<file path="src/rtl/tl_pkg.sv">
// tl_pkg: shared definitions for the intersection scheduler.
//   - tl_state_t : phase/state codes (also driven on the phase output)
//   - TL_GREEN / TL_YELLOW / TL_RED : one-hot signal head encodings
//   - default phase durations in seconds
//   - tl_heads() : maps a state to the {NS, EW} head encodings
package tl_pkg;

  typedef enum logic [2:0] {
    ST_INIT_RED  = 3'd0,
    ST_NS_GREEN  = 3'd1,
    ST_NS_YELLOW = 3'd2,
    ST_NS_CLEAR  = 3'd3,
    ST_EW_GREEN  = 3'd4,
    ST_EW_YELLOW = 3'd5,
    ST_EW_CLEAR  = 3'd6
  } tl_state_t;

  localparam logic [2:0] TL_GREEN  = 3'b001;
  localparam logic [2:0] TL_YELLOW = 3'b010;
  localparam logic [2:0] TL_RED    = 3'b100;

  localparam logic [7:0] TL_GREEN_TIME_DEF  = 8'd20;
  localparam logic [7:0] TL_YELLOW_TIME_DEF = 8'd3;
  localparam logic [7:0] TL_ALLRED_TIME_DEF = 8'd2;
  localparam logic [7:0] TL_PED_TIME_DEF    = 8'd10;

  // Returns {ns_head, ew_head}. Any state not listed (INIT_RED, CLEAR
  // states, illegal codes) is all-red, so both heads can never be
  // non-red at the same time.
  function automatic logic [5:0] tl_heads(input tl_state_t s);
    case (s)
      ST_NS_GREEN:  tl_heads = {TL_GREEN,  TL_RED};
      ST_NS_YELLOW: tl_heads = {TL_YELLOW, TL_RED};
      ST_EW_GREEN:  tl_heads = {TL_RED,    TL_GREEN};
      ST_EW_YELLOW: tl_heads = {TL_RED,    TL_YELLOW};
      default:      tl_heads = {TL_RED,    TL_RED};
    endcase
  endfunction

endpackage

</file>
<file path="src/rtl/tl_phase_timer.sv">
// tl_phase_timer: 8-bit loadable down-counter for phase timing.
// Ports:
//   clk, rst      clock, asynchronous active-high reset (count <= RESET_VAL)
//   i_tick        1 s strobe; decrements while count > 1
//   i_hold        freezes the count and suppresses expiry
//   i_load        load i_load_val (takes priority over counting)
//   i_load_val    value to load
//   o_count       current count (registered, never 0 with legal loads)
//   o_expire      count == 1 and an un-held tick this cycle
module tl_phase_timer
  import tl_pkg::*;
#(
  parameter logic [7:0] RESET_VAL = TL_ALLRED_TIME_DEF
) (
  input  logic       clk,
  input  logic       rst,
  input  logic       i_tick,
  input  logic       i_hold,
  input  logic       i_load,
  input  logic [7:0] i_load_val,
  output logic [7:0] o_count,
  output logic       o_expire
);

  logic [7:0] r_count;

  assign o_count  = r_count;
  assign o_expire = i_tick && !i_hold && (r_count == 8'd1);

  always_ff @(posedge clk or posedge rst) begin
    if (rst) begin
      r_count <= RESET_VAL;
    end else if (i_load) begin
      r_count <= i_load_val;
    end else if (i_tick && !i_hold && (r_count > 8'd1)) begin
      r_count <= r_count - 8'd1;
    end
  end

endmodule

</file>
<file path="src/rtl/tl_intersection_scheduler.sv">
// tl_intersection_scheduler: two-road traffic light sequencer with latched
// pedestrian requests. Cycle: INIT_RED -> NS_GREEN -> NS_YELLOW -> NS_CLEAR
// -> EW_GREEN -> EW_YELLOW -> EW_CLEAR -> NS_GREEN. Timers advance on tick_1s.
// Optional feature macro: TL_EMERGENCY_EN (adds emerg_req preemption).
// Ports:
//   sys_clk, sys_rst_p       clock, asynchronous active-high reset
//   tick_1s                  one-cycle 1 s strobe
//   ped_req_ns, ped_req_ew   pedestrian requests (any width, rising edge latched)
//   emerg_req                emergency preemption level (TL_EMERGENCY_EN only)
//   light_ns, light_ew       one-hot heads: 001 green, 010 yellow, 100 red
//   walk_ns, walk_ew         walk grants
//   light_t                  seconds remaining in current phase
//   phase                    current state code
module tl_intersection_scheduler
  import tl_pkg::*;
#(
  parameter logic [7:0] GREEN_TIME  = TL_GREEN_TIME_DEF,
  parameter logic [7:0] YELLOW_TIME = TL_YELLOW_TIME_DEF,
  parameter logic [7:0] ALLRED_TIME = TL_ALLRED_TIME_DEF,
  parameter logic [7:0] PED_TIME    = TL_PED_TIME_DEF
) (
  input  logic       sys_clk,
  input  logic       sys_rst_p,
  input  logic       tick_1s,
  input  logic       ped_req_ns,
  input  logic       ped_req_ew,
`ifdef TL_EMERGENCY_EN
  input  logic       emerg_req,
`endif
  output logic [2:0] light_ns,
  output logic [2:0] light_ew,
  output logic       walk_ns,
  output logic       walk_ew,
  output logic [7:0] light_t,
  output logic [2:0] phase
);

  // Walk ends on the tick that takes light_t from this value down to
  // GREEN_TIME-PED_TIME, i.e. after PED_TIME ticks of green.
  localparam logic [7:0] WALK_LAST_T = GREEN_TIME - PED_TIME + 8'd1;

  tl_state_t  r_state;
  logic [2:0] r_light_ns, r_light_ew;
  logic       r_walk_ns, r_walk_ew;
  logic       r_pend_ns, r_pend_ew;
  logic       r_req_ns_prev, r_req_ew_prev;

  tl_state_t  w_next_state;
  logic       w_load, w_hold, w_expire;
  logic [7:0] w_load_val, w_light_t;
  logic       w_rise_ns, w_rise_ew, w_enter_ns, w_enter_ew, w_walk_end;

  function automatic logic [7:0] duration(input tl_state_t s);
    case (s)
      ST_NS_GREEN, ST_EW_GREEN:   duration = GREEN_TIME;
      ST_NS_YELLOW, ST_EW_YELLOW: duration = YELLOW_TIME;
      default:                    duration = ALLRED_TIME;
    endcase
  endfunction

  // Kept apart from the next-state block: the timer's expiry depends on hold.
`ifdef TL_EMERGENCY_EN
  assign w_hold = emerg_req && ((r_state == ST_INIT_RED) ||
                                (r_state == ST_NS_CLEAR) ||
                                (r_state == ST_EW_CLEAR));
`else
  assign w_hold = 1'b0;
`endif

  tl_phase_timer #(.RESET_VAL(ALLRED_TIME)) u_timer (
    .clk        (sys_clk),
    .rst        (sys_rst_p),
    .i_tick     (tick_1s),
    .i_hold     (w_hold),
    .i_load     (w_load),
    .i_load_val (w_load_val),
    .o_count    (w_light_t),
    .o_expire   (w_expire)
  );

  always_comb begin
    w_next_state = r_state;
    w_load       = 1'b0;
    w_load_val   = ALLRED_TIME;
    case (r_state)
      ST_INIT_RED:  if (w_expire) w_next_state = ST_NS_GREEN;
      ST_NS_GREEN:  if (w_expire) w_next_state = ST_NS_YELLOW;
      ST_NS_YELLOW: if (w_expire) w_next_state = ST_NS_CLEAR;
      ST_NS_CLEAR:  if (w_expire) w_next_state = ST_EW_GREEN;
      ST_EW_GREEN:  if (w_expire) w_next_state = ST_EW_YELLOW;
      ST_EW_YELLOW: if (w_expire) w_next_state = ST_EW_CLEAR;
      ST_EW_CLEAR:  if (w_expire) w_next_state = ST_NS_GREEN;
      default:      w_next_state = ST_INIT_RED;
    endcase
`ifdef TL_EMERGENCY_EN
    // Preemption cuts a running green short; yellow then completes normally.
    if (emerg_req && (r_state == ST_NS_GREEN)) w_next_state = ST_NS_YELLOW;
    if (emerg_req && (r_state == ST_EW_GREEN)) w_next_state = ST_EW_YELLOW;
`endif
    if (w_next_state != r_state) begin
      w_load     = 1'b1;
      w_load_val = duration(w_next_state);
    end
  end

  assign w_rise_ns  = ped_req_ns && !r_req_ns_prev;
  assign w_rise_ew  = ped_req_ew && !r_req_ew_prev;
  assign w_enter_ns = (w_next_state == ST_NS_GREEN) && (r_state != ST_NS_GREEN);
  assign w_enter_ew = (w_next_state == ST_EW_GREEN) && (r_state != ST_EW_GREEN);
  assign w_walk_end = tick_1s && (w_light_t == WALK_LAST_T);

  always_ff @(posedge sys_clk or posedge sys_rst_p) begin
    if (sys_rst_p) begin
      r_state       <= ST_INIT_RED;
      r_light_ns    <= TL_RED;
      r_light_ew    <= TL_RED;
      r_walk_ns     <= 1'b0;
      r_walk_ew     <= 1'b0;
      r_pend_ns     <= 1'b0;
      r_pend_ew     <= 1'b0;
      r_req_ns_prev <= 1'b0;
      r_req_ew_prev <= 1'b0;
    end else begin
      r_state                  <= w_next_state;
      {r_light_ns, r_light_ew} <= tl_heads(w_next_state);
      r_req_ns_prev            <= ped_req_ns;
      r_req_ew_prev            <= ped_req_ew;

      // A request rising on the entry edge is served by that green directly.
      if (w_enter_ns)     r_pend_ns <= 1'b0;
      else if (w_rise_ns) r_pend_ns <= 1'b1;
      if (w_enter_ew)     r_pend_ew <= 1'b0;
      else if (w_rise_ew) r_pend_ew <= 1'b1;

      if (w_enter_ns)                        r_walk_ns <= r_pend_ns || w_rise_ns;
      else if (w_next_state != ST_NS_GREEN)  r_walk_ns <= 1'b0;
      else if (w_walk_end)                   r_walk_ns <= 1'b0;

      if (w_enter_ew)                        r_walk_ew <= r_pend_ew || w_rise_ew;
      else if (w_next_state != ST_EW_GREEN)  r_walk_ew <= 1'b0;
      else if (w_walk_end)                   r_walk_ew <= 1'b0;
    end
  end

  assign light_ns = r_light_ns;
  assign light_ew = r_light_ew;
  assign walk_ns  = r_walk_ns;
  assign walk_ew  = r_walk_ew;
  assign light_t  = w_light_t;
  assign phase    = r_state;

endmodule
</file>
<file path="config.mk">
export PLATFORM = asap7
export DESIGN_NAME = tl_intersection_scheduler
export DESIGN_NICKNAME = d
export VERILOG_FILES = /design/src/rtl/tl_pkg.sv /design/src/rtl/tl_phase_timer.sv /design/src/rtl/tl_intersection_scheduler.sv
export SDC_FILE = /design/constraint.sdc
export NUM_CORES = 1
export LEC_CHECK = 0
export BUFFER_PORTS_ARGS = -buffer_cell BUFx2_ASAP7_75t_R
export CAP_MARGIN = 0
export CORE_MARGIN = 1
export CORE_UTILIZATION = 59
export CORNER = BC
export CTS_BUF_LIST = BUFx2_ASAP7_75t_R
export CTS_CLUSTER_SIZE = 8
export DETAILED_ROUTE_END_ITERATION = 16
export PLACE_DENSITY = 0.92
export SYNTH_ARGS = -nofsm -noshare
export SYNTH_HDL_FRONTEND = slang
export SYNTH_SLANG_ARGS = --single-unit
</file>
<file path="constraint.sdc">
# times in ps, capacitances in fF
create_clock -name sys_clk -period 210 [get_ports sys_clk]
set_input_delay 42 -clock sys_clk [delete_from_list [all_inputs] [get_ports sys_clk]]
set_output_delay 42 -clock sys_clk [all_outputs]
set_load 5 [all_outputs]
</file>
<file path="asap7_excerpts/config.mk">
# Excerpt of asap7/config.mk
# A value set with ?= is a default, which the design's own settings replace.
export DONT_USE_CELLS          = *x1p*_ASAP7* *xp*_ASAP7*
export DONT_USE_CELLS          += SDF* ICG*
export IO_PLACER_H             ?= M4
export IO_PLACER_V             ?= M5
export MIN_ROUTING_LAYER       ?= M2
export MIN_CLK_ROUTING_LAYER   ?= M4
export MAX_ROUTING_LAYER       ?= M7
</file>
<file path="asap7_excerpts/tech.lef">
# Excerpt of asap7/lef/asap7_tech_1x_201209.lef
LAYER M2
  TYPE ROUTING ;
  DIRECTION HORIZONTAL ;
  WIDTH 0.018 ;
  PITCH 0.045 0.036 ;
END M2
LAYER M3
  TYPE ROUTING ;
  DIRECTION VERTICAL ;
  PITCH 0.036 ;
  WIDTH 0.018 ;
END M3
LAYER M4
  TYPE ROUTING ;
  DIRECTION HORIZONTAL ;
  PITCH 0.048 ;
  WIDTH 0.024 ;
END M4
LAYER M5
  TYPE ROUTING ;
  DIRECTION VERTICAL ;
  PITCH 0.048 ;
  WIDTH 0.024 ;
END M5
LAYER M6
  TYPE ROUTING ;
  DIRECTION HORIZONTAL ;
  PITCH 0.064 ;
  WIDTH 0.032 ;
END M6
LAYER M7
  TYPE ROUTING ;
  DIRECTION VERTICAL ;
  PITCH 0.064 ;
  WIDTH 0.032 ;
  TYPE ROUTING ;
  DIRECTION VERTICAL ;
END M7
# Excerpt of asap7/lef/asap7sc7p5t_28_R_1x_220121a.lef
SITE asap7sc7p5t
  CLASS CORE ;
  SIZE 0.054 BY 0.270 ;
END asap7sc7p5t
</file>
<file path="asap7_excerpts/setRC.tcl">
# Excerpt of asap7/setRC.tcl
# kohm/um and fF/um, for estimates until the routed wires are extracted.
set_layer_rc -layer M2 -resistance 4.62311E-02 -capacitance 1.84542E-01
set_layer_rc -layer M3 -resistance 3.63251E-02 -capacitance 1.53955E-01
set_layer_rc -layer M4 -resistance 2.03083E-02 -capacitance 1.89434E-01
set_layer_rc -layer M5 -resistance 1.93005E-02 -capacitance 1.71593E-01
set_layer_rc -layer M6 -resistance 1.18619E-02 -capacitance 1.76146E-01
set_layer_rc -layer M7 -resistance 1.25311E-02 -capacitance 1.47030E-01
set_wire_rc -signal -resistance 3.23151E-02 -capacitance 1.73323E-01
set_wire_rc -clock -resistance 5.13971E-02 -capacitance 1.44549E-01
</file>
<file path="asap7_excerpts/cells.lib">
/* An excerpt, not the whole library; the values are those that the flow read. Cells: for some kinds
   of gate, the type with the most total area after synthesis of run 1. Some cells of the worst
   setup path after synthesis of run 1 are included. Delay tables are given for some arcs of that
   path. Where several tables fit an arc's edges, the slowest sets its delay; tables that set no
   delay on this path are left out. Further tables are examples, with their first few index points
   only. All files have the units and conditions of the first. Other cells, attributes and tables
   are omitted. */
/* asap7/lib/NLDM/asap7sc7p5t_INVBUF_RVT_FF_nldm_220122.lib.gz */
library (asap7sc7p5t_INVBUF_RVT_FF_nldm_211120) {
  delay_model : table_lookup;
  capacitive_load_unit (1,ff);
  leakage_power_unit : "1pW";
  time_unit : "1ps";
  voltage_unit : "1V";
  nom_temperature : 0;
  nom_voltage : 0.77;
  operating_conditions (PVT_0P77V_0C) {
    process : 1;
    temperature : 0;
    voltage : 0.77;
  }
  cell (INVx1_ASAP7_75t_R) {
    area : 0.04374;
    leakage_power () {
      value : 32.6162;
    }
    pin (Y) {
      direction : output;
      function : "!A";
      max_capacitance : 46.08;
    }
    pin (A) {
      direction : input;
      capacitance : 0.683716;
    }
  }
}
/* asap7/lib/NLDM/asap7sc7p5t_SIMPLE_RVT_FF_nldm_211120.lib.gz */
library (asap7sc7p5t_SIMPLE_RVT_FF_nldm_250407) {
  lu_table_template (delay_template_7x7) {
    variable_1 : input_net_transition;
    variable_2 : total_output_net_capacitance;
  }
  cell (AND2x2_ASAP7_75t_R) {
    area : 0.08748;
    cell_leakage_power : 91.3895;
    leakage_power () {
      value : 91.3895;
    }
    pin (Y) {
      direction : output;
      function : "(A * B)";
      max_capacitance : 92.16;
    }
    pin (A) {
      direction : input;
      capacitance : 0.565527;
    }
    pin (B) {
      direction : input;
      capacitance : 0.577011;
    }
  }
  cell (AND4x1_ASAP7_75t_R) {
    area : 0.10206;
    pin (Y) {
      direction : output;
      function : "(A * B * C * D)";
      max_capacitance : 46.08;
      timing () {
        related_pin : "B";
        timing_sense : positive_unate;
        timing_type : combinational;
        cell_rise (delay_template_7x7) {
          index_1 ("5, 10, 20, 40, 80, 160, 320");
          index_2 ("0.72, 1.44, 2.88, 5.76, 11.52, 23.04, 46.08");
          values ( \
            "20.3351, 23.2283, 28.0631, 36.4554, 51.9949, 82.307, 142.704", \
            "21.2481, 24.134, 28.9659, 37.358, 52.9047, 83.2212, 143.623", \
            "23.2168, 26.0965, 30.9288, 39.3194, 54.8652, 85.2012, 145.603", \
            "26.3191, 29.2817, 34.2178, 42.7747, 58.3775, 88.7442, 149.107", \
            "30.9595, 33.9873, 38.9708, 47.5331, 63.3393, 93.8658, 154.26", \
            "37.8233, 40.9792, 46.0885, 54.7429, 70.5113, 101.122, 161.884", \
            "48.0208, 51.5069, 56.9477, 65.8693, 81.8156, 112.438, 173.087" \
          );
        }
      }
    }
    pin (A) {
      direction : input;
      capacitance : 0.65759;
    }
    pin (B) {
      direction : input;
      capacitance : 0.613859;
    }
    pin (C) {
      direction : input;
      capacitance : 0.612111;
    }
    pin (D) {
      direction : input;
      capacitance : 0.630056;
    }
  }
  cell (XNOR2x2_ASAP7_75t_R) {
    area : 0.16038;
    pin (Y) {
      direction : output;
      function : "(A * B) + (!A * !B)";
      max_capacitance : 92.16;
      timing () {
        related_pin : "B";
        timing_sense : negative_unate;
        timing_type : combinational;
        when : "!A";
        cell_fall (delay_template_7x7) {
          index_1 ("5, 10, 20, 40, 80, 160, 320");
          index_2 ("1.44, 2.88, 5.76, 11.52, 23.04, 46.08, 92.16");
          values ( \
            "24.56, 27.1547, 31.4057, 38.8004, 52.5193, 79.3931, 132.907", \
            "25.7601, 28.3497, 32.6001, 39.9901, 53.7281, 80.5736, 134.113", \
            "27.6704, 30.2613, 34.5213, 41.9206, 55.6373, 82.525, 136.033", \
            "30.3133, 32.8804, 37.1038, 44.4967, 58.2212, 85.0833, 138.608", \
            "34.0129, 36.5606, 40.8017, 48.1692, 61.8567, 88.7215, 142.259", \
            "38.8308, 41.4018, 45.6585, 53.0398, 66.7461, 93.5975, 147.034", \
            "44.7823, 47.3656, 51.6344, 59.0338, 72.7726, 99.6366, 153.142" \
          );
        }
      }
    }
    pin (A) {
      direction : input;
      capacitance : 1.08224;
    }
    pin (B) {
      direction : input;
      capacitance : 1.01434;
    }
  }
}
/* asap7/lib/NLDM/asap7sc7p5t_SEQ_RVT_FF_nldm_220123.lib */
library (asap7sc7p5t_SEQ_RVT_FF_nldm_220123) {
  power_lut_template (passive_power_template_7x1) {
    variable_1 : input_transition_time;
  }
  cell (DFFASRHQNx1_ASAP7_75t_R) {
    area : 0.37908;
    leakage_power () {
      value : 190.671;
    }
    pin (QN) {
      direction : output;
      function : "IQN";
      max_capacitance : 46.08;
    }
    pin (CLK) {
      direction : input;
      capacitance : 0.503152;
      internal_power () {
        when : "(!D * !RESETN * !SETN * !QN)";
        rise_power (passive_power_template_7x1) {
          index_1 ("5, 10, 20");
          values ( \
            "0.3345, 0.32966, 0.324972" \
          );
        }
      }
    }
    pin (D) {
      direction : input;
      capacitance : 0.623429;
    }
    pin (RESETN) {
      direction : input;
      capacitance : 0.802909;
    }
    pin (SETN) {
      direction : input;
      capacitance : 1.16446;
    }
    ff (IQN,IQNN) {
      clear : "!SETN";
      clocked_on : "CLK";
      next_state : "!D";
      preset : "!RESETN";
    }
  }
}
</file>
== Use of the excerpt's cells after synthesis of run 1 ==
Cells by type
  DFFASRHQNx1: count 23, area of all instances 8.719 um2
  INVx1: count 24, area of all instances 1.050 um2
  AND2x2: count 9, area of all instances 0.787 um2
  XNOR2x2: count 4, area of all instances 0.642 um2
  AND4x1: count 6, area of all instances 0.612 um2
  types not in the excerpt (30): count 88, area of all instances 8.996 um2
  total: count 154, area of all instances 20.806 um2

== Cell delays on the worst setup path before layout of run 1 ==
Ideal clock, no wire load.
Launch
  kind: register -> register
  launch clock arrival: 0.0 ps
Arcs
  DFFASRHQNx1: arc CLK->QN, transitions rise->rise, input slew 0.0 ps, fanout 1, output load 1.09 fF, cell delay 37.2 ps
  BUFx4f: arc A->Y, transitions rise->rise, input slew 16.0 ps, fanout 9, output load 6.40 fF, cell delay 18.2 ps
  AND4x1: arc B->Y, transitions rise->rise, input slew 12.9 ps, fanout 2, output load 1.20 fF, cell delay 23.7 ps
  AND5x1: arc D->Y, transitions rise->rise, input slew 13.8 ps, fanout 6, output load 4.60 fF, cell delay 41.0 ps
  XNOR2x2: arc B->Y, transitions rise->fall, input slew 34.5 ps, fanout 1, output load 0.51 fF, cell delay 27.9 ps
  AO32x1: arc A3->Y, transitions fall->fall, input slew 7.2 ps, fanout 1, output load 0.68 fF, cell delay 22.2 ps
  INVx1: arc A->Y, transitions fall->rise, input slew 9.0 ps, fanout 1, output load 0.62 fF, cell delay 6.0 ps
End of the path
  arrival time: 176.3 ps
  data required time: 195.3 ps
  path slack: 19.0 ps

==> results of run 1 <==
## cell families (layout without fill, tap and decap cells)
| family | Yosys count | after routing | share of synthesized area |
|---|---|---|---|
| AOI/OAI and AO/OA | 29 | 29 | 0.161 |
| DFF | 23 | 23 | 0.419 |
| other | 1 | 23 | 0.00210 |
| xor gates and xnor gates | 4 | 4 | 0.0308 |
| buffers and inverters | 35 | 64 | 0.0974 |
| adders and majority gates | 1 | 1 | 0.00631 |
| and+or+nand+nor | 61 | 61 | 0.283 |
## per-stage QoR
stage	setup slack [ps]	power, mW	hold slack, ps	cell area (um^2)	util
floorplan	19.0	0.427	32.0	21.8	-
global placement	17.8	0.457	43.9	24.6	0.737
detailed placement	15.2	0.462	44.1	24.6	0.737
CTS	7.17	0.535	1.06	24.9	0.746
global route	1.70	0.552	11.0	25.1	0.751
finish	7.28	0.534	13.3	25.1	0.751
## area by class of cell
class / instances / area (um^2) / share of cell area
Clock buffer: 3 / 0.219 / 0.00873
Clock inverter: 1 / 0.0875 / 0.00349
Inverter: 26 / 1.18 / 0.0471
Multi-Input combinational cell: 95 / 10.0 / 0.400
Sequential cell: 23 / 8.72 / 0.348
Tap cell: 42 / 1.22 / 0.0489
Tie cell: 23 / 1.01 / 0.0401
Timing Repair Buffer: 34 / 2.61 / 0.104
## critical path: stages (launching register included)
cell and delay [ps]:
DFFASRHQNx1 66, INVx1 30, BUFx2 27
## cells in the final DEF, fill, tap and decap left out, drive strengths merged
cell type / n
BUF: 37
INV: 27
DFFASRHQN: 23
TIEHI: 23
AND2: 9
NOR2: 9
AO21: 9
NAND2: 9
AND4: 9
AND3: 8
OA21: 5
OR3: 5
OR2: 5
OR4: 4
XNOR2: 4
OAI21: 3
AOI21: 3
AO32: 2
AOI211: 2
AND5: 2
AO22: 2
OR5: 1
OA31: 1
OAI22: 1
OA211: 1
MAJ: 1
## how the worst max path moves through the flow
stage | from | to
2_1_floorplan | u_timer.o_count[2] | light_ns[2]
3_3_place_gp | u_timer.o_count[7] | u_timer.o_count[1]
3_5_place_dp | u_timer.o_count[7] | u_timer.o_count[1]
4_1_cts | phase[1] | phase[1]
5_1_grt | phase[2] | phase[2]
6_report | phase[2] | phase[2]
## registers in the layout (all words and copies together), names as in the netlist
name             flops
r_pend_ew            1
walk_ns              1
phase                3
r_pend_ns            1
u_timer.o_count      8
walk_ew              1
light_ns             3
r_req_ns_prev        1
r_req_ew_prev        1
light_ew             3
## power by group
part           leakage, nW  internal (mW)  switching, mW  total (mW)
logic                 11.3          0.113          0.137       0.250
registers             2.71          0.167         0.0413       0.209
clock network        0.196         0.0229         0.0531      0.0760
total                 14.2          0.303          0.231       0.534
## repair_timing
action                                 CTS  global route
setup endpoints to repair                0             1
gates resized for setup                  0             1
hold buffers                             0             2
endpoints found under the hold margin    0             2
## routing by layer
| layer | wire length, um | global-route usage | share of wire | up-vias |
|---|---|---|---|---|
| M1 | - | - | - | 593 |
| M4 | 53 | 0.0317 | 0.14 | 16 |
| M5 | 15 | 0.0250 | 0.040 | 0 |
| M2 | 125 | 0.179 | 0.33 | 797 |
| M3 | 185 | 0.157 | 0.49 | 129 |
| M6 | 0 | 0 | 0 | 0 |
| M7 | 0 | 0 | 0 | - |
==> impl_metrics.toml, run 1 <==
[power]
irDropWorstVdd_v = 0.0189
p_leak_nw = 14.2
power.density_mw_per_mm2 = 21300

[layout]
layout-drive-gt1-share = 0.361
nFillCells = 163
syn_to_final_growth_pct = 20.5
antenna_cells = 0
layout.nets = 211
layout.cells.non_filler = 247

[clocking]
cts_setup_buffers = 0
cts_made_buffers = 3
cts_root_buf = "BUFx2"
cts_max_level = 1
cts_tree = "done"
clkLatencyLatePin_ps = 37
clkTransAtPathRegs_ps = 31
cts_max_path_buffers = 2
cts_sinks = 23

[min_path]
holdPathStages = 2
hold_class = "primary input to register"
hold_path_end = "r_req_ns_prev"
worstHoldStart = "ped_req_ns"

[drt]
final_antenna_net_count = 0
drt_pass1_iterations = 2
drt_drc_violations_left = 0
first_iter_violations = 46
wl_per_cell_um = 1.53
wl_um = 378
viasPerCell = 6.21
via_count = 1535

[floorplan]
dieArea_um2 = 63.0
coreArea_um2 = 33.4
chipWidth_um = 7.94
io_pins = 24
start_util = 0.623
fp-row-count = 21
die_h_um = 7.94

[synth]
synth_cell_types = 35
synth.area.top_cells = "DFFASRHQNx1 (42%), INVx1 (5.0%), AND2x2 (3.8%)"
synth_seq_cells = 23
synthTopCellsByCount = "INVx1 (24), DFFASRHQNx1 (23), AND2x2 (9), NOR2x1 (9)"
avgSynthCellArea_um2 = 0.135
syn_inst = 154
yosys.area.top_type = "DFFASRHQNx1"
synth-main-ff-cell = "DFFASRHQNx1"
synth_area_um2 = 20.8
yosys_warnings = 1
yosys.area.top_type_share = 0.419
synth_seq_area_share = 0.419
synth_most_common_cell = "INVx1"
async_flop_share = 1.00

[sta]
final-setup-viol-count = 0
hold_viol_final = 0
fin_worst_skew_ps = 3.65
slew_headroom = 0.708
tns_ps = 0
period_needed_ps = 203
slew_viol_final = 0
tightest_slew_ps = 93.5
rsz0062_at_grt = "no"
clock.fmax_mhz = 4930
fin_crit_sh = 0.965

[worst_setup_path]
path_class = "register to primary output"
cp.required_ps = 168
r2r_cells = 5
worstReg2RegStart = "u_timer.o_count[7]"
reg2reg_to = "phase[2]"
critPathMaxFanout = 8
crit_arrival_ps = 161
start_kind = "register"
r2r_slack_ps = 9
worstSetupEndpointType = "primary output"

[flow_run]
cap_violations = 0

[place]
gp_congestion = 0.523
hpwl_um = 307
dp.cells = 241
place.port_buffers = 23

[global_route]
grt_max_degree = 16
overflow = 0
grt_pass1_vias = 1441
grt.total_usage = 0.0800
grt_pass1_wl_um = 633

[status]
status = "finished, final reports clean"
Note: power is estimated with default switching activity, not from simulation.
==> run 2, diff against run 1 <==
--- a/config.mk
+++ b/config.mk
@@ -8,12 +8,12 @@
 export BUFFER_PORTS_ARGS = -buffer_cell BUFx2_ASAP7_75t_R
 export CAP_MARGIN = 0
 export CORE_MARGIN = 1
-export CORE_UTILIZATION = 59
+export CORE_UTILIZATION = 60
 export CORNER = BC
 export CTS_BUF_LIST = BUFx2_ASAP7_75t_R
 export CTS_CLUSTER_SIZE = 8
 export DETAILED_ROUTE_END_ITERATION = 16
-export PLACE_DENSITY = 0.92
+export PLACE_DENSITY = 0.93
 export SYNTH_ARGS = -nofsm -noshare
 export SYNTH_HDL_FRONTEND = slang
 export SYNTH_SLANG_ARGS = --single-unit
==> constraint.sdc (replaced) <==
# times in ps, capacitances in fF
create_clock -name sys_clk -period 240 [get_ports sys_clk]
set_input_delay 48 -clock sys_clk [delete_from_list [all_inputs] [get_ports sys_clk]]
set_output_delay 48 -clock sys_clk [all_outputs]
set_load 5 [all_outputs]
==> impl_metrics.toml, run 2 (same netlist as run 1, synthesis figures left out) <==
[layout]
layout-drive-gt1-share = 0.333
mostFrequentLayoutCells = "BUFx2 (26), INVx1 (24), DFFASRHQNx1 (23), TIEHIx1 (23)"
syn_to_final_growth_pct = 17.4
nFillCells = 164
layout.nets = 204
final_core_util = 0.739
final_common_cell = "BUFx2"
layout.cells.non_filler = 240
fin_area_um2 = 24.4
antenna_cells = 0
largest_reg_flops = 8

[floorplan]
chipWidth_um = 7.89
io_pins = 24
fp-row-count = 21
coreArea_um2 = 33.1
start_util = 0.629
dieArea_um2 = 62.2
die_h_um = 7.89

[sta]
worst_hold_slack_ps = 7.55
rsz0062_at_grt = "no"
final-setup-viol-count = 0
fin_crit_sh = 0.915
period_needed_ps = 220
tns_ps = 0
hold_viol_final = 0
slew_viol_final = 0
clock.fmax_mhz = 4560
slew_headroom = 0.677
setup_slack_ps = 20.5
fin_worst_skew_ps = 3.73
tightest_slew_ps = 103

[clocking]
clkTransAtPathRegs_ps = 30
cts_resized = 0
cts_max_path_buffers = 2
clkLatencyLatePin_ps = 36
cts_max_level = 1
cts_sinks = 23
cts_made_buffers = 3
cts_root_buf = "BUFx2"
cts_setup_buffers = 0
hold_buffers = 0
cts_tree = "done"

[worst_setup_path]
start_kind = "register"
crit_family = "flip-flops"
critPathMaxFanout = 11
crit_cells = 2
cp-endpoint = "phase[2]"
crit_arrival_ps = 172
cp-startpoint = "phase[2]"
path_class = "register to primary output"
reg2reg_to = "u_timer.o_count[4]"
worstReg2RegStart = "phase[2]"
crit_path_cell_trace = "INVx1 -> BUFx2"
worstSetupEndpointType = "primary output"
r2r_slack_ps = 36
cp.required_ps = 192
slowest_stage = "DFFASRHQNx1"
critical_path.max_stage_delay_ps = 72
cp.buffers_inverters = 2
r2r_cells = 5

[status]
status = "finished, final reports clean"

[power]
switching_share = 0.436
comb_power_share = 0.453
p_leak_nw = 13.6
power.density_mw_per_mm2 = 18800
p_int_uw = 258
irDropWorstVdd_v = 0.0160
p_switching_uw = 200
clkPwrFrac = 0.138
sequentialPowerShare = 0.409
power_uw = 458

[drt]
via_count = 1545
wl_per_cell_um = 1.63
viasPerCell = 6.44
drt_pass1_iterations = 3
wl_m2_um = 127
final_antenna_net_count = 0
wl_um = 391
dr_wl_m3_um = 196
wl_m4_um = 50
drt_drc_violations_left = 0
first_iter_violations = 37

[place]
dp.cells = 236
place.port_buffers = 23
hpwl_um = 310
place_ws_ps = 39.4
gp_congestion = 0.510
placed_cell_area_um2 = 24.2

[global_route]
grt_pass1_vias = 1409
grt_max_degree = 17
grt.total_usage = 0.0825
overflow = 0
grt_pass1_wl_um = 638

[flow_run]
cap_violations = 0

[min_path]
hold_class = "primary input to register"
[run 2: changes by cell type in the layout (fill, tap and decap cells not counted), sizes merged]
cell | previous run | this run
BUF | 37 | 30
[run 2: power groups by stage]
stage / clock network, mW / registers, mW / logic, mW
2_1_floorplan: 0 / 0.164 / 0.210
3_3_place_gp: 0 / 0.189 / 0.204
3_5_place_dp: 0 / 0.190 / 0.207
4_1_cts: 0.0641 / 0.187 / 0.207
5_1_grt: 0.0682 / 0.189 / 0.215
6_report: 0.0631 / 0.187 / 0.208
[run 2: layout make-up]
type,instances,area [um^2],share of cell area
clock inverter,1,0.0583,0.00239
clock buffer,3,0.219,0.00895
inverter,26,1.17,0.0477
timing repair buffer,27,2.03,0.0829
tap,42,1.22,0.0501
multi-input combinational,95,10.0,0.410
sequential,23,8.72,0.357
tie,23,1.01,0.0412
[run 2: worst min-delay path by stage]
stage                             startpoint                  to  cells past startpoint
after CTS                         ped_req_ns       r_req_ns_prev                      1
after floorplan                   ped_req_ew       r_req_ew_prev                      0
after global placement    u_timer.o_count[7]  u_timer.o_count[7]                      1
after global routing              ped_req_ns       r_req_ns_prev                      1
final                             ped_req_ns       r_req_ns_prev                      1
after detailed placement  u_timer.o_count[7]  u_timer.o_count[7]                      1
[run 2: layer usage]
metal | GRT usage | part of all wire
M2 | 0.178 | 0.32
M5 | 0.0295 | 0.041
M7 | 0 | 0
M6 | 0 | 0
M4 | 0.0271 | 0.13
M3 | 0.170 | 0.50
==> run 3, diff against run 2 <==
--- a/config.mk
+++ b/config.mk
@@ -7,13 +7,14 @@
 export LEC_CHECK = 0
 export BUFFER_PORTS_ARGS = -buffer_cell BUFx2_ASAP7_75t_R
 export CAP_MARGIN = 0
+export CORE_ASPECT_RATIO = 1.1
 export CORE_MARGIN = 1
 export CORE_UTILIZATION = 60
 export CORNER = BC
 export CTS_BUF_LIST = BUFx2_ASAP7_75t_R
 export CTS_CLUSTER_SIZE = 8
 export DETAILED_ROUTE_END_ITERATION = 16
-export PLACE_DENSITY = 0.93
+export PLACE_DENSITY = 0.84
 export SYNTH_ARGS = -nofsm -noshare
 export SYNTH_HDL_FRONTEND = slang
 export SYNTH_SLANG_ARGS = --single-unit
==> impl_metrics.toml, run 3 (same netlist as run 1, synthesis figures left out) <==
[status]
status = "finished, final reports clean"

[global_route]
grt_pass1_vias = 1370
grt.total_usage = 0.0757
grt_max_degree = 14
grt_pass1_wl_um = 621
overflow = 0

[drt]
via_count = 1502
wl_um = 364
viasPerCell = 6.21
final_antenna_net_count = 0
drt_pass1_iterations = 3
first_iter_violations = 30
wl_per_cell_um = 1.50
drt_drc_violations_left = 0

[sta]
setup_slack_ps = 17.0
slew_headroom = 0.747
tns_ps = 0
tightest_slew_ps = 80.8
period_needed_ps = 223
clock.fmax_mhz = 4480
slew_viol_final = 0
hold_viol_final = 0
rsz0062_at_grt = "no"
fin_crit_sh = 0.929
fin_worst_skew_ps = 3.47
final-setup-viol-count = 0

[worst_setup_path]
critPathMaxFanout = 10
r2r_slack_ps = 35
critical_path.max_stage_delay_ps = 70
crit_path_cell_trace = "INVx1 -> BUFx2"
cp.required_ps = 192
start_kind = "register"
cp.buffers_inverters = 2
worstSetupEndpointType = "primary output"
slowest_stage = "DFFASRHQNx1"
cp-startpoint = "phase[1]"
path_class = "register to primary output"
crit_arrival_ps = 175
worstReg2RegStart = "phase[2]"
crit_family = "flip-flops"

[place]
place.port_buffers = 23
gp_congestion = 0.514
place_ws_ps = 39.9
hpwl_um = 288

[flow_run]
cap_violations = 0

[layout]
largest_reg_flops = 8
final_common_cell = "BUFx2"
layout.nets = 204
regArea_um2 = 8.72
layout-drive-gt1-share = 0.333
multiInputGateArea_um2 = 10.0
antenna_cells = 0
syn_to_final_growth_pct = 17.7
nFillCells = 167
mostFrequentLayoutCells = "BUFx2 (26), INVx1 (24), DFFASRHQNx1 (23), TIEHIx1 (23)"

[power]
p_leak_nw = 13.6
power.density_mw_per_mm2 = 18400
irDropWorstVdd_v = 0.0178

[floorplan]
chipWidth_um = 7.61
dieArea_um2 = 62.2
fp-row-count = 22
die_h_um = 8.18
start_util = 0.630
io_pins = 24
coreArea_um2 = 33.0

[clocking]
cts_root_buf = "BUFx2"
clkLatencyLatePin_ps = 36
cts_max_path_buffers = 2
cts_sinks = 23
cts_setup_buffers = 0
cts_made_buffers = 3
clkTransAtPathRegs_ps = 28
cts_max_level = 1
cts_resized = 0
hold_buffers = 0
cts_tree = "done"

[min_path]
worstHoldStart = "ped_req_ns"
hold_class = "primary input to register"
-- run 3: worst paths after layout --
path / to / depth (start not counted)
hold / removal: r_req_ns_prev / 1
min in group asynchronous: u_timer.o_count[0] / 2
setup / recovery: phase[1] / 2
max in group asynchronous: phase[1] / 3
hold reg to reg: u_timer.o_count[7] / 1
setup reg to reg: u_timer.o_count[4] / 5
-- run 3: through the flow --
stage	util	cells	power (mW)	hold WS, ps	cell area, um^2
2_1_floorplan	-	176	0.374	38.0	21.8
3_3_place_gp	0.733	238	0.392	46.3	24.2
3_5_place_dp	0.733	238	0.393	48.0	24.2
4_1_cts	0.741	242	0.454	7.63	24.5
5_1_grt	0.741	242	0.467	5.80	24.5
6_report	0.741	242	0.451	8.32	24.5
-- run 3: layout make-up --
class                      count  share of cell area
sequential                    23               0.356
multi-input combinational     95               0.409
clock buffer                   3             0.00893
tie                           23              0.0411
timing repair buffer          27              0.0827
clock inverter                 1             0.00238
inverter                      26              0.0476
tap                           44              0.0524
-- run 3: power breakdown --
part           leakage [nW]  internal [mW]  switching [mW]
Sequential             2.71          0.146          0.0385
Combinational          10.7         0.0932           0.112
Clock                 0.163         0.0185          0.0430
Total                  13.6          0.258           0.193
-- run 3: routing by layer --
metal	part of all wire	global-route usage	vias to the layer above	routed length, um
M1	-	-	579	-
M2	0.34	0.169	792	123
M3	0.50	0.151	114	182
M4	0.12	0.0238	17	44
M5	0.036	0.0266	0	13
M6	0	0	0	0
M7	0	0	-	0
